==> src/rtl/core_types_pkg.sv <==
// Shared front-end types and sizes for the upper-PC table (UPCT) and its PLRU.
package core_types_pkg;

  localparam int XLEN                       = 32;
  localparam int UPPER_PC_TABLE_ENTRIES     = 8;
  localparam int LOG_UPPER_PC_TABLE_ENTRIES = 3;
  localparam int UPPER_PC_WIDTH             = 19;
  localparam int UPPER_PC_LSB               = XLEN - UPPER_PC_WIDTH;
  localparam int PLRU_NODES                 = UPPER_PC_TABLE_ENTRIES - 1;

  typedef logic [LOG_UPPER_PC_TABLE_ENTRIES-1:0] upct_idx_t;
  typedef logic [UPPER_PC_WIDTH-1:0]             upper_PC_t;
  typedef logic [PLRU_NODES-1:0]                 plru_state_t;

  function automatic upper_PC_t upper_of(input logic [XLEN-1:0] pc);
    return pc[XLEN-1:UPPER_PC_LSB];
  endfunction

endpackage

==> src/rtl/plru_8way.sv <==
// Combinational 8-way tree-PLRU: applies up to two ordered touches and picks the victim.
// Node 0 is the root; node 1/2 cover leaves 0-3/4-7; nodes 3..6 cover leaf pairs. 0 = LRU on the left.
module plru_8way
  import core_types_pkg::*;
(
  input  plru_state_t state,
  input  logic        touch0_valid,
  input  upct_idx_t   touch0_index,
  input  logic        touch1_valid,
  input  upct_idx_t   touch1_index,
  output plru_state_t next_state,
  output upct_idx_t   victim
);

  function automatic plru_state_t touch(input plru_state_t s, input upct_idx_t idx);
    plru_state_t r;
    logic [2:0]  mid_node;
    logic [2:0]  leaf_node;
    r         = s;
    mid_node  = 3'd1 + {2'b00, idx[2]};
    leaf_node = 3'd3 + {1'b0, idx[2:1]};
    r[0]         = ~idx[2];
    r[mid_node]  = ~idx[1];
    r[leaf_node] = ~idx[0];
    return r;
  endfunction

  logic [2:0] mid_sel;
  logic [2:0] leaf_sel;

  // NOTE: every always_comb output gets a default before any conditional update, so no latch is inferred.
  always_comb begin
    next_state = state;
    if (touch0_valid) next_state = touch(next_state, touch0_index);
    // The second touch wins on any node both paths share.
    if (touch1_valid) next_state = touch(next_state, touch1_index);
  end

  always_comb begin
    mid_sel  = 3'd1 + {2'b00, state[0]};
    leaf_sel = 3'd3 + {1'b0, state[0], state[mid_sel]};
    victim   = {state[0], state[mid_sel], state[leaf_sel]};
  end

endmodule

==> src/rtl/upct_encoder.sv <==
// Upper-PC table: encodes branch targets into 3-bit indices and decodes indices back to PC[31:13].
// Optional macro UPCT_PERF_COUNTERS_EN adds saturating hit_count / miss_count outputs.
module upct_encoder
  import core_types_pkg::*;
(
  input  logic            CLK,
  input  logic            nRST,
  input  logic            read_valid,
  input  upct_idx_t       read_index,
  output upper_PC_t       read_upper_PC,
  input  logic            update0_valid,
  input  logic [XLEN-1:0] update0_target_full_PC,
  output logic            update1_valid,
  output upct_idx_t       update1_upct_index,
  output logic            update1_hit
`ifdef UPCT_PERF_COUNTERS_EN
  ,
  output logic [31:0]     hit_count,
  output logic [31:0]     miss_count
`endif
);

  upper_PC_t                         tag_q [UPPER_PC_TABLE_ENTRIES];
  upper_PC_t                         tag_d [UPPER_PC_TABLE_ENTRIES];
  logic [UPPER_PC_TABLE_ENTRIES-1:0] valid_q, valid_d;
  plru_state_t                       plru_q, plru_d;
  upper_PC_t                         read_upper_PC_q, read_upper_PC_d;
  logic                              update1_valid_q, update1_valid_d;
  upct_idx_t                         update1_upct_index_q, update1_upct_index_d;
  logic                              update1_hit_q, update1_hit_d;

  upper_PC_t   enc_tag;
  logic        enc_hit;
  upct_idx_t   hit_index;
  upct_idx_t   free_index;
  upct_idx_t   plru_victim;
  upct_idx_t   victim_index;
  upct_idx_t   chosen_index;
  logic        alloc;
  logic        unused_pc_low_bits;

  assign unused_pc_low_bits = ^update0_target_full_PC[UPPER_PC_LSB-1:0];

  always_comb begin
    enc_tag    = upper_of(update0_target_full_PC);
    enc_hit    = 1'b0;
    hit_index  = '0;
    free_index = '0;
    for (int i = 0; i < UPPER_PC_TABLE_ENTRIES; i++) begin
      if (valid_q[i] && tag_q[i] == enc_tag) begin
        enc_hit   = 1'b1;
        hit_index = upct_idx_t'(i);
      end
    end
    // Descending scan so the lowest invalid entry is the one left standing.
    for (int i = UPPER_PC_TABLE_ENTRIES - 1; i >= 0; i--) begin
      if (!valid_q[i]) free_index = upct_idx_t'(i);
    end
    victim_index = (&valid_q) ? plru_victim : free_index;
    chosen_index = enc_hit ? hit_index : victim_index;
    alloc        = update0_valid && !enc_hit;
  end

  plru_8way u_plru (
    .state        (plru_q),
    .touch0_valid (read_valid),
    .touch0_index (read_index),
    .touch1_valid (update0_valid),
    .touch1_index (chosen_index),
    .next_state   (plru_d),
    .victim       (plru_victim)
  );

  always_comb begin
    tag_d   = tag_q;
    valid_d = valid_q;
    if (alloc) begin
      tag_d[victim_index]   = enc_tag;
      valid_d[victim_index] = 1'b1;
    end

    // Reading the post-write table gives write-first behaviour on a same-index collision.
    read_upper_PC_d = read_valid ? tag_d[read_index] : read_upper_PC_q;

    update1_valid_d      = update0_valid;
    update1_upct_index_d = update0_valid ? chosen_index : update1_upct_index_q;
    update1_hit_d        = update0_valid ? enc_hit      : update1_hit_q;
  end

`ifdef UPCT_PERF_COUNTERS_EN
  logic [31:0] hit_count_q, hit_count_d;
  logic [31:0] miss_count_q, miss_count_d;

  always_comb begin
    hit_count_d  = hit_count_q;
    miss_count_d = miss_count_q;
    if (update0_valid && enc_hit && hit_count_q != '1)   hit_count_d  = hit_count_q + 32'd1;
    if (update0_valid && !enc_hit && miss_count_q != '1) miss_count_d = miss_count_q + 32'd1;
  end

  always_ff @(posedge CLK or negedge nRST) begin
    if (!nRST) begin
      hit_count_q  <= '0;
      miss_count_q <= '0;
    end else begin
      hit_count_q  <= hit_count_d;
      miss_count_q <= miss_count_d;
    end
  end

  assign hit_count  = hit_count_q;
  assign miss_count = miss_count_q;
`endif

  // NOTE: sequential state uses non-blocking assignments so every flop samples pre-edge values.
  always_ff @(posedge CLK or negedge nRST) begin
    if (!nRST) begin
      // NOTE: the table array is reset because unwritten entries are readable and must return 0.
      for (int i = 0; i < UPPER_PC_TABLE_ENTRIES; i++) tag_q[i] <= '0;
      valid_q              <= '0;
      plru_q               <= '0;
      read_upper_PC_q      <= '0;
      update1_valid_q      <= 1'b0;
      update1_upct_index_q <= '0;
      update1_hit_q        <= 1'b0;
    end else begin
      for (int i = 0; i < UPPER_PC_TABLE_ENTRIES; i++) tag_q[i] <= tag_d[i];
      valid_q              <= valid_d;
      plru_q               <= plru_d;
      read_upper_PC_q      <= read_upper_PC_d;
      update1_valid_q      <= update1_valid_d;
      update1_upct_index_q <= update1_upct_index_d;
      update1_hit_q        <= update1_hit_d;
    end
  end

  assign read_upper_PC      = read_upper_PC_q;
  assign update1_valid      = update1_valid_q;
  assign update1_upct_index = update1_upct_index_q;
  assign update1_hit        = update1_hit_q;

endmodule
==> config.mk <==
export PLATFORM = asap7
export DESIGN_NAME = upct_encoder
export DESIGN_NICKNAME = d
export VERILOG_FILES = /design/src/rtl/core_types_pkg.sv /design/src/rtl/plru_8way.sv /design/src/rtl/upct_encoder.sv
export SDC_FILE = /design/constraint.sdc
export NUM_CORES = 1
export LEC_CHECK = 0
export BUFFER_PORTS_ARGS = -buffer_cell BUFx2_ASAP7_75t_R
export CORE_UTILIZATION = 35
export CORNER = BC
export DETAILED_ROUTE_END_ITERATION = 12
export PLACE_DENSITY = 0.58
export SYNTH_ARGS = -nofsm -noshare
export SYNTH_HDL_FRONTEND = slang
export SYNTH_SLANG_ARGS = --single-unit
==> constraint.sdc <==
# times in ps, capacitances in fF
create_clock -name CLK -period 935 [get_ports CLK]
set_input_delay 93.5 -clock CLK [delete_from_list [all_inputs] [get_ports CLK]]
set_output_delay 93.5 -clock CLK [all_outputs]
set_load 3 [all_outputs]
; After elaboration in Yosys (flattened, before gate mapping)
; Index checks and enable logic that the tools add are counted.
; W data, S select, Z words.
[classes]
addsub = 6
eq_ne = 8
reduce_logical = 18
bitwise_logic = 9
n_mux = 52
order_cmp = 15
[op_table]
columns = operator, n
row1 = $bwmux W152, 1
row2 = $eq A19 B19 Y1, 8
row3 = $mux W152, 1
row4 = $bmux W19 S3, 1
row5 = $demux W19 S3, 1
row6 = $mux W19, 3
row7 = $mux W3, 16
row8 = $bwmux W7, 4
row9 = $lt A3 B4 Y1 const B, 7
row10 = $mux W1, 16
row11 = $demux W1 S3, 5
row12 = $ge A3 B1 Y1 const B, 5
row13 = $logic_and A1 B1 Y1, 15
row14 = $mux W7, 2
row15 = $add A2 B2 Y3 const A, 3
row16 = $ge A4 B4 Y1 const B, 2
row17 = $not A3 Y4, 2
row18 = $or A8 B8 Y8, 1
row19 = $reduce_and A8 Y1, 1
row20 = $add A1 B1 Y2 const A, 3
row21 = $bmux W1 S3, 2
row22 = $not A1 Y1, 6
row23 = $lt A4 B1 Y1 const B, 1
row24 = $reduce_bool A2 Y1, 1
row25 = $logic_not A1 Y1, 1
[totals]
input_bits = 39
regBits = 191

; Logic depth before layout (Yosys ltp)
; Gate-level depths: netlist (run 1).
[depth]
ltp_word = 19
mapped_depth = 15
ltp_nobuf = 9

; By module
; From an unflattened synthesis (run 1), not the netlist that was laid out.
[hier_totals]
hier_cells = 1597
hier_area_um2 = 220.522
[modules_own_cells]
columns = module, seq_area_each_um2, area_per_inst_um2, cells_per_inst, n_inst
row1 = upct_encoder, 72.404, 215.390, 1545, 1
row2 = plru_8way, 0.000, 5.132, 52, 1

; Worst setup path after synthesis (run 1)
; OpenSTA, ideal clock, no wires.
[synth_path]
kind = input to register
startpoint = in update0_target_full_PC[24]
endpoint = reg tag_q[131] (netlist bit)
slack_ps = 555.2
t_arrival_ps = 364.1
stages = 13
setup_ps = 15.6
path_buffers = 6
path_cell_list = BUFx6f BUFx3 AO22x1 OR5x1 OR5x1 OR4x1 AND3x2 AND2x2 BUFx3 BUFx3 BUFx6f BUFx6f AOI22x1
[synth_rtl]
columns = element, line_no
row1 = "start, declared", upct_encoder.sv:12  ; input logic [XLEN-1:0] update0_target_full_PC,
row2 = "end, declared", upct_encoder.sv:23  ; upper_PC_t tag_q [UPPER_PC_TABLE_ENTRIES];

; Worst setup path in the final report (run 1)
[layout_path]
startpoint = in update0_target_full_PC[29]
endpoint = reg read_upper_PC_q[10], in the netlist read_upper_PC[10]
[layout_between]
elab_chain_len = 16
word_cells_on_any_way = 30
[layout_lines]
columns = element, line_no
row1 = $eq A19 B19 Y1, upct_encoder.sv:50  ; if (valid_q[i] && tag_q[i] == enc_tag) begin
row2 = $logic_and A1 B1 Y1, upct_encoder.sv:50
row3 = $mux W1 (7 in a row), upct_encoder.sv:50
row4 = $mux W1 (*), upct_encoder.sv:50
row5 = $logic_not A1 Y1 (*), upct_encoder.sv:61  ; alloc = update0_valid && !enc_hit;
row6 = $logic_and A1 B1 Y1 (*), upct_encoder.sv:61
row7 = $mux W152 (*), upct_encoder.sv:77  ; if (alloc) begin
row8 = $bmux W19 S3 (*), upct_encoder.sv:83  ; read_upper_PC_d = read_valid ? tag_d[read_index] : read_upper_PC_q;
row9 = $mux W19 (not written as such) (*) (2 in a row), upct_encoder.sv:83
row10 = "end signal, assigned", upct_encoder.sv:130  ; read_upper_PC_q <= read_upper_PC_d;
row11 = "end, declared", upct_encoder.sv:27  ; upper_PC_t read_upper_PC_q, read_upper_PC_d;
; Every way passes the cells marked *; elsewhere a longest branch is shown, timed or not. The select of a mux whose other input is x is not followed.
; A chain may end at the register's enable or synchronous reset.

==> out/summary.txt, run 1 <==
status: finished clean
Buffers on Ports: 49
Mapped Avg Cell Area: 0.142 um^2
Final Hold Viols: 0
max-slew violations: 0
GR peak layer: M2
Clock Sink Count: 191
share of cells above drive strength 1: 30.8%
total gr overflow: 0
total power: 2130 uW
relative slew slack: 11.8%
Req. time, crit path: 990 ps
global-route wire length before repair: 10500 um
TritonCTS buffer count: 17
CTS tree: built
final antenna-violating net count: 0
hold crit path type: input port to register
CTS H-tree lvls: 4
largest family of logic cells by synthesized area: compound AO/OA/AOI/OAI gates
Max-cap violations: 0
Final GP Congestion: 0.622
TNS Setup: 0 ps
DIE WIDTH: 27.4 um
# setup viols final: 0
grt M3 use: 22.8%
detailed placer's ending HPWL: 5150 um
post-cts repair resize count: 0
vias post-DR: 18297
Least-Margin Pin Slew: 282 ps
global-route usage over all layers: 11.7%
compound-cell area share of the yosys netlist: 29.8%
worst-path maximum fanout: 36
antenna fix cells: 0
M2 wire length: 2690 um
synthesized-area fraction occupied by adder cells: 0%
Clock Tree Root: BUFx8
Max clock buf depth: 2
Final Cell Area: 240 um^2
clock slew at reported path FFs: 11 ps
DR iter-0 viols: 603
post-cts hold buffer count: 0
Ports: 63
kind of critical path: input port to register
GR Layer Usage M2: 27.2%
Nets: 1754
placed inst area: 233 um^2
Synth warnings: 1
Synth async-reset ratio: 100%
first-pass iteration count of the detailed router: 4
initial core utilization: 35.5%
sequential fraction of the synthesis area: 32.0%
Setup crit start kind: input port
Netlist cell types: 49
total setup buffers inserted after CTS: 0
P_leak: 0.128 uW
Routed wire per std cell: 3.81 um
largest net degree at the start of global routing: 114
M4 Use GR: 4.54%
Peak VDD IR: 0.00325 V
fillcell total: 3074
clock skew: 8.63 ps
area of the core: 637 um^2
Period minus WS final: 547 ps
Worst Path Arrival: 602 ps
RSZ-0062 raised after global routing: no
XOR/XNOR Fraction of Synth Area: 6.89%
M4 wire len: 1030 um
CP Capture Type: register
worst-skew pair later-pin latency: 67 ps
M3 wire length: 3560 um
synthesized cell area: 226 um^2
drt drc: 0
crit share post-route: 58.5%
final WL: 7460 um
die extent in y: 27.4 um
vias in the first global route: 15270
post-synthesis simple-gate area fraction: 23.4%
via/cell ratio: 9.34
Die Area: 752 um^2
Std-Cell Rows: 93
Cells after Synth: 1598
power density over the cells: 8890 nW/um^2
Post-synth top flop: DFFASRHQNx1
synthesized flop and latch total: 191
Area Overhead vs Synth: 5.89%
Fmax: 1830 MHz
[per-layer routing]
metal  part of all wire, %  vias to the layer above
M1                       -                     5952
M2                      36                    10579
M3                      48                     1623
M4                      14                      137
M5                     2.3                        6
M6                    0.20                        0
M7                       0                        -
[metrics by stage]
step	util, %	cells	hold WS (ps)	setup WS, ps
2_1_floorplan	-	1788	37.3	555
3_3_place_gp	36.5	1928	38.6	348
3_5_place_dp	36.5	1929	38.7	349
4_1_cts	37.6	1960	32.4	414
5_1_grt	37.6	1960	35.1	387
6_report	37.6	1960	36.7	388
[flip-flops by register name, indices dropped and copies added (netlist names)]
| signal | count |
|---|---|
| tag_q | 152 |
| read_upper_PC | 19 |
| valid_q | 8 |
| plru_q | 7 |
| update1_upct_index | 3 |
| update1_hit | 1 |
| update1_valid | 1 |
[critical path, stage by stage]
cell     delay (ps)
BUFx2            47
INVx1            55
OA211x2          35
AND4x1           16
AOI22x1          42
NAND2x2          62
OR3x1           105
OA211x2          54
OR4x1            35
OA31x2           20
[layout by cell type (no fill, tap or decap), types with 21 or more instances in the layout]
| cell | instances |
|---|---|
| OA31x2 | 29 |
| DFFASRHQNx1 | 191 |
| AOI21x1 | 25 |
| TIEHIx1 | 191 |
| AO22x1 | 24 |
| OAI21x1 | 25 |
| NAND2x1 | 117 |
| OR4x1 | 74 |
| XOR2x2 | 59 |
| AND3x1 | 79 |
| OR3x1 | 38 |
| AND2x2 | 62 |
| INVx1 | 113 |
| XNOR2x2 | 36 |
| NOR2x1 | 48 |
| OR2x2 | 21 |
| AO221x1 | 43 |
| AO21x1 | 49 |
| AND5x1 | 21 |
| OA21x2 | 120 |
| BUFx2 | 48 |
| OA211x2 | 50 |
| AOI22x1 | 54 |
| AND4x1 | 40 |
[Yosys cell counts, types with 8 or more instances]
library cell  number  area [um^2]
AND2x2            62         5.42
AND3x1            79         6.91
AND4x1            40         4.08
AND5x1            21         2.45
AO211x2           11         2.57
AO21x1            49         4.29
AO221x1           43         6.27
AO22x1            24         3.15
AO31x2            20         4.67
AOI21x1           25         2.92
AOI22x1           54         7.87
BUFx2             80         5.83
BUFx3             45         3.94
BUFx4f             8        0.933
BUFx6f            10         1.46
DFFASRHQNx1      191         72.4
INVx1            113         4.94
NAND2x1          117         10.2
NOR2x1            48         4.20
NOR3x1            11         1.76
OA211x2           50         5.83
OA21x2           120         12.2
OA22x2             8         1.17
OA31x2            29         6.34
OAI21x1           25         2.92
OAI22x1           10         1.46
OR2x2             21         1.84
OR3x1             38         3.32
OR4x1             74         7.55
OR5x1             19         2.22
XNOR2x2           36         5.77
XOR2x2            59         9.46
[final cells by class]
cell class,count,area [um^2],share of cell area (%)
clock inverter,11,0.962,0.402
clock buffer,20,5.95,2.48
inverter,113,4.94,2.06
tie,191,8.35,3.49
sequential,191,72.4,30.2
timing repair buffer,54,4.27,1.78
tap,233,6.79,2.84
multi-input combinational,1147,136,56.7
[cell families (layout without fill, tap and decap cells)]
logic type | Yosys count | count (layout)
and+or+nand+nor | 547 | 547
AOI/OAI and AO/OA | 503 | 503
buffers and inverters | 259 | 198
DFF | 191 | 191
xor gates and xnor gates | 97 | 97
other | 1 | 191
[worst paths after layout]
kind                                       startpoint                end  slack, ps  cells past startpoint
setup reg to reg                            tag_q[53]   read_upper_PC[0]        432                      9
hold reg to reg                      read_upper_PC[8]   read_upper_PC[8]         39                      1
hold / removal                          update0_valid      update1_valid         37                      1
min in group asynchronous                        nRST         tag_q[103]         51                      1
max in group asynchronous                        nRST         tag_q[127]        739                      2
setup / recovery           update0_target_full_PC[29]  read_upper_PC[10]        388                     10
[report_power, final]
| group | leakage, uW | switching, uW | total, uW | internal (uW) |
|---|---|---|---|---|
| clock network | 0.00670 | 142 | 332 | 191 |
| logic | 0.0980 | 577 | 1110 | 530 |
| registers | 0.0236 | 172 | 691 | 518 |
No activity file was read; power rests on OpenSTA's default activity.
==> run 2: changes to the inputs <==
- PLACE_DENSITY: 0.58 -> 0.6
- clock period: 935 -> 460 ps (I/O delays scaled with it)
==> run 2 against run 1 <==
Effect of this change: first-iteration DRC count shrank 10%; largest cell class unchanged; register-to-register slack worse by 370 ps; core utilization up 1.3 points; critical path type is now register to register; count of clock-buffer cells in the layout is 7 higher; critical path depth stayed put; sequential power rose by 100%; highest routed layer unchanged.
==> out/summary.txt, run 2 (same netlist as run 1, synthesis figures left out) <==
Final Hold Viols: 0 (unchanged)
# setup viols final: 0 (unchanged)
clock skew: 7.77 ps (-0.864 ps)
final WL: 7460 um (about the same)
largest net degree at the start of global routing: 88 (-23%)
final hold slack: 12.0 ps (-24.8 ps)
TritonCTS buffer count: 17 (unchanged)
total power: 4450 uW (+110%)
total setup buffers inserted after CTS: 0 (unchanged)
die extent in y: 27.4 um (unchanged)
commonest non-fill, non-tap cells in the layout: DFFASRHQNx1 (191), TIEHIx1 (191), OA21x2 (120)
CP Capture Type: register
first-pass iteration count of the detailed router: 4 (unchanged)
vias post-DR: 18641 (+1.9%)
Least-Margin Pin Slew: 166 ps (-116 ps)
worst-skew pair later-pin latency: 65 ps (-2 ps)
Fmax: 2510 MHz
Die Area: 752 um^2 (unchanged)
Buffers on Ports: 49 (unchanged)
via/cell ratio: 9.15 (-2.0%)
CP max-delay cell: DFFASRHQNx1
kind of critical path: register to register
initial core utilization: 35.5% (unchanged)
final antenna-violating net count: 0 (unchanged)
global-route usage over all layers: 11.6% (-0.12 points)
Period minus WS final: 398 ps
M4 wire len: 1130 um (+10%)
post-cts repair resize count: 0 (unchanged)
Std-Cell Rows: 93 (unchanged)
Max clock buf depth: 2 (unchanged)
Clock Sink Count: 191 (unchanged)
antenna fix cells: 0 (unchanged)
buffers and inverters on the worst path: 1 (-1)
Setup crit start kind: register
TNS Setup: 0 ps (unchanged)
relative slew slack: 48.1% (+36 points)
max reg flops: 152 (unchanged)
vias in the first global route: 15206 (-0.42%)
Area Overhead vs Synth: 9.50%
global-route wire length before repair: 10400 um (-1.0%)
Req. time, crit path: 515 ps (-475 ps)
Final GP Congestion: 0.646 (+3.9%)
Peak VDD IR: 0.00682 V (+110%)
CTS tree: built
Most flops, register: tag_q
crit share post-route: 86.5%
area of the core: 637 um^2 (unchanged)
total gr overflow: 0 (unchanged)
Nets: 1831 (+4.4%)
DIE WIDTH: 27.4 um (unchanged)
drt drc: 0 (unchanged)
max-slew violations: 0 (unchanged)
detailed placer's ending HPWL: 5560 um (+7.8%)
delay-heaviest family, CP: simple AND/OR/NAND/NOR gates
CTS H-tree lvls: 4 (unchanged)
hold crit path type: input port to asynchronous set/reset pin
clock slew at reported path FFs: 12 ps (about the same)
Final Non-Filler Cells: 2038 (+4.0%)
status: finished clean
max incr delay on CP: 54 ps (-51 ps)
Worst Path Arrival: 453 ps (-149 ps)
Ports: 63 (unchanged)
Max-cap violations: 0 (unchanged)
worst-path maximum fanout: 16 (-56%)
Clock Tree Root: BUFx8
RSZ-0062 raised after global routing: no
cell count after placement: 2003 (+3.8%)
Routed wire per std cell: 3.66 um (-3.9%)
M3 wire length: 3520 um (-1.2%)
share of cells above drive strength 1: 33.8% (+3.0 points)
M2 wire length: 2640 um (-2.0%)
P_leak: 0.137 uW (+7.1%)
most used cell, CP: OR5x1
crit path cell chain: XNOR2x2 > OR5x1 > OR5x1 > OA33x2 > NAND2x2 > OR3x1 > BUFx3 > NAND2x1 > AO221x1 > OA31x2
DR iter-0 viols: 543 (-10%)
power density over the cells: 17900 nW/um^2 (+100%)
==> run 2: power by group <==
| part | switching (uW) | total (uW) | internal (uW) |
|---|---|---|---|
| clock network | 273 | 729 | 456 |
| logic | 1180 | 2310 | 1130 |
| registers | 352 | 1410 | 1050 |
| total | 1810 | 4450 | 2640 |
==> run 2: what timing repair did <==
action,CTS,global route
hold buffers,2,1
endpoints found under the hold margin,3,1
endpoints found under the setup margin,0,0
==> run 2: worst paths after layout <==
kind | startpoint | endpoint | slack, ps | depth (start not counted)
hold / removal | nRST | read_upper_PC[8] | 12 | 2
setup / recovery | tag_q[53] | read_upper_PC[13] | 62 | 10
max in group asynchronous | nRST | tag_q[125] | 306 | 3
min in group CLK | update0_valid | update1_valid | 15 | 3
hold reg to reg | read_upper_PC[17] | read_upper_PC[17] | 38 | 1
setup reg to reg | tag_q[53] | read_upper_PC[13] | 62 | 10
==> run 2: final cells by class <==
cell class              instances  area (um^2)
repair buffers                131         11.7
clock inverters                 5        0.423
clock buffers                  27         7.26
well taps                     233         6.79
fillers                      3017          389
flip-flops and latches        191         72.4
multi-input cells            1147          136
tie cells                     191         8.35
inverters                     113         4.94
==> run 2: per-layer routing <==
layer | vias to the layer above | global-route usage (%) | share of wire (%)
M1 | 6106 | - | -
M2 | 10633 | 27.2 | 35
M3 | 1751 | 22.3 | 47
M4 | 147 | 5.09 | 15
M5 | 4 | 2.09 | 2.2
M6 | 0 | 0 | 0.11
M7 | - | 0 | 0
==> run 2: per-stage QoR <==
stage | worst slack [ps] | cell area [um^2] | utilization, %
after floorplan | 126 | 235 | -
after global placement | 44.6 | 240 | 37.6
after detailed placement | 41.4 | 240 | 37.6
after CTS | 73.5 | 248 | 38.9
after global routing | 60.2 | 248 | 38.9
final | 62.0 | 248 | 38.9
==> run 3: changes to the inputs <==
- REMOVE_ABC_BUFFERS: unset -> 1
==> run 3 against run 2 <==
Effect of this change: core utilization decreased by 0.13 points; setup slack lost 3.3 ps; flip-flop and latch count unchanged; clock power decreased by 9.6%; fmax down 0.82%; critical path type unchanged; critical path depth unchanged; total power fell by 1.6%.
==> out/summary.txt, run 3 (same netlist as run 1, synthesis figures left out) <==
Setup crit start kind: register
Max-cap violations: 0 (unchanged)
clock slew at reported path FFs: 11 ps (about the same)
Ports: 63 (unchanged)
Clock Tree Root: BUFx8
Die Area: 752 um^2 (unchanged)
initial core utilization: 35.5% (unchanged)
Fmax: 2490 MHz (-0.82%)
Buffers on Ports: 49 (unchanged)
DR iter-0 viols: 440 (-19%)
status: finished clean
NetSw: 1830 uW (+0.83%)
first-pass iteration count of the detailed router: 4 (unchanged)
post-cts repair resize count: 0 (unchanged)
die extent in y: 27.4 um (unchanged)
Final GP Congestion: 0.652 (+0.93%)
Std-Cell Rows: 93 (unchanged)
worst-path maximum fanout: 14 (-2)
hold crit path type: input port to asynchronous set/reset pin
crit share post-route: 87.2% (+0.71 points)
detailed placer's ending HPWL: 5550 um (-0.16%)
Clk network pwr share: 15.1% (-1.3 points)
commonest non-fill, non-tap cells in the layout: DFFASRHQNx1 (191), TIEHIx1 (191), OA21x2 (120)
Area Overhead vs Synth: 9.14%
TritonCTS buffer count: 17 (unchanged)
power density over the cells: 17700 nW/um^2 (-1.3%)
vias in the first global route: 15828 (+4.1%)
Req. time, crit path: 508 ps (-7 ps)
CP max-delay cell: DFFASRHQNx1
vias post-DR: 18564 (-0.41%)
post-cts hold buffer count: 3 (+1)
M3 wire length: 3560 um (+1.4%)
total setup buffers inserted after CTS: 0 (unchanged)
# setup viols final: 0 (unchanged)
Routed wire per std cell: 3.66 um (about the same)
M4 wire len: 1080 um (-4.9%)
sequential power share: 32.1% (+0.5 points)
drt drc: 0 (unchanged)
share of cells above drive strength 1: 33.8% (unchanged)
kind of critical path: register to register
cell-internal power: 2550 uW (-3.3%)
Final Hold Viols: 0 (unchanged)
Peak VDD IR: 0.00602 V (-12%)
Clock Sink Count: 191 (unchanged)
worst-skew pair later-pin latency: 67 ps (+2 ps)
final core occ: 38.8% (-0.13 points)
clock skew: 9.14 ps (+1.37 ps)
final WL: 7450 um (about the same)
Least-Margin Pin Slew: 178 ps (+11.8 ps)
Worst Path Arrival: 449 ps (-4 ps)
antenna fix cells: 0 (unchanged)
Most flops, register: tag_q
global-route wire length before repair: 10500 um (+1.0%)
via/cell ratio: 9.11 (-0.41%)
Sw Share: 41.7% (+1.0 points)
CTS H-tree lvls: 4 (unchanged)
max incr delay on CP: 65 ps (+11 ps)
area of the core: 637 um^2 (unchanged)
P_leak: 0.137 uW (-0.60%)
Nets: 1833 (+0.11%)
crit path cell chain: OR4x1 > NOR2x1 > OA21x2 > AO21x1 > NAND3x1 > OR3x1 > BUFx6f > NAND2x1 > AO32x1 > OA31x2
RSZ-0062 raised after global routing: no
global-route usage over all layers: 11.7% (+0.12 points)
CP Capture Type: register
relative slew slack: 44.4% (-3.7 points)
Max clock buf depth: 2 (unchanged)
CTS tree: built
total gr overflow: 0 (unchanged)
Period minus WS final: 401 ps (+3.28 ps)
Comb power frac: 52.8% (+0.8 points)
final antenna-violating net count: 0 (unchanged)
M2 wire length: 2590 um (-1.8%)
DIE WIDTH: 27.4 um (unchanged)
fillcell total: 3113 (+3.2%)
TNS Setup: 0 ps (unchanged)
largest net degree at the start of global routing: 63 (-28%)
max reg flops: 152 (unchanged)
max-slew violations: 0 (unchanged)
[run 3: cell types whose count changed in the layout (fill, tap and decap cells not counted)]
cell	previous run	this run
INVx5	1	5
INVx3	2	4
BUFx2	53	51
CKINVDCx5p33	0	1
BUFx12	7	1
INVx4	2	1
BUFx6f	16	12
BUFx3	63	69
[run 3: stage by stage]
step / power [uW] / hold WS, ps / setup WS [ps] / instances / cell area, um^2
after detailed placement: 3680 / 38.6 / 35.2 / 2005 / 240
after global placement: 3660 / 38.5 / 37.4 / 2005 / 240
after global routing: 4480 / 5.81 / 51.9 / 2038 / 247
final: 4370 / 14.9 / 58.8 / 2038 / 247
after CTS: 4340 / 10.1 / 64.5 / 2038 / 247
after floorplan: 3190 / 29.1 / 37.4 / 1642 / 222
[run 3: area by class of cell]
type / instances / area (um^2) / area share, %
Clock inverter: 11 / 1.21 / 0.490
Clock buffer: 19 / 5.72 / 2.31
Tap cell: 233 / 6.79 / 2.75
Timing Repair Buffer: 133 / 11.6 / 4.70
Inverter: 113 / 4.94 / 2.00
Sequential cell: 191 / 72.4 / 29.3
Tie cell: 191 / 8.35 / 3.38
Multi-Input combinational cell: 1147 / 136 / 55.0
[run 3: path summary, 6_finish.rpt]
path | endpoint | slack, ps | cells past startpoint | from
min reg2reg | read_upper_PC[15] | 39 | 1 | read_upper_PC[15]
min | read_upper_PC[4] | 15 | 2 | nRST
max in group asynchronous | tag_q[15] | 317 | 3 | nRST
min in group CLK | update1_valid | 16 | 3 | update0_valid
max reg2reg | read_upper_PC[14] | 59 | 10 | valid_q[0]
max | read_upper_PC[14] | 59 | 10 | valid_q[0]
[run 3: power groups by stage]
| stage | Sequential [uW] | Combinational, uW | Clock, uW |
|---|---|---|---|
| 2_1_floorplan | 1350 | 1850 | 0 |
| 3_3_place_gp | 1410 | 2260 | 0 |
| 3_5_place_dp | 1410 | 2270 | 0 |
| 4_1_cts | 1400 | 2280 | 663 |
| 5_1_grt | 1420 | 2380 | 685 |
| 6_report | 1410 | 2310 | 659 |
[run 3: worst max-delay path: cells and delay by family, from the launching register on]
family,cells,cell delay (ps)
AND/OR/NAND/NOR,5,158
AO/OA/AOI/OAI,4,115
flip-flops,1,65
buffers and inverters,1,31
[run 3: metal layers]
| metal | global-route usage [%] | share of wire [%] | up-vias |
|---|---|---|---|
| M3 | 22.9 | 48 | 1594 |
| M1 | - | - | 6108 |
| M4 | 5.24 | 14 | 143 |
| M2 | 26.0 | 35 | 10715 |
| M5 | 3.08 | 3.0 | 4 |
| M6 | 0 | 0.013 | 0 |
| M7 | 0 | 0 | - |
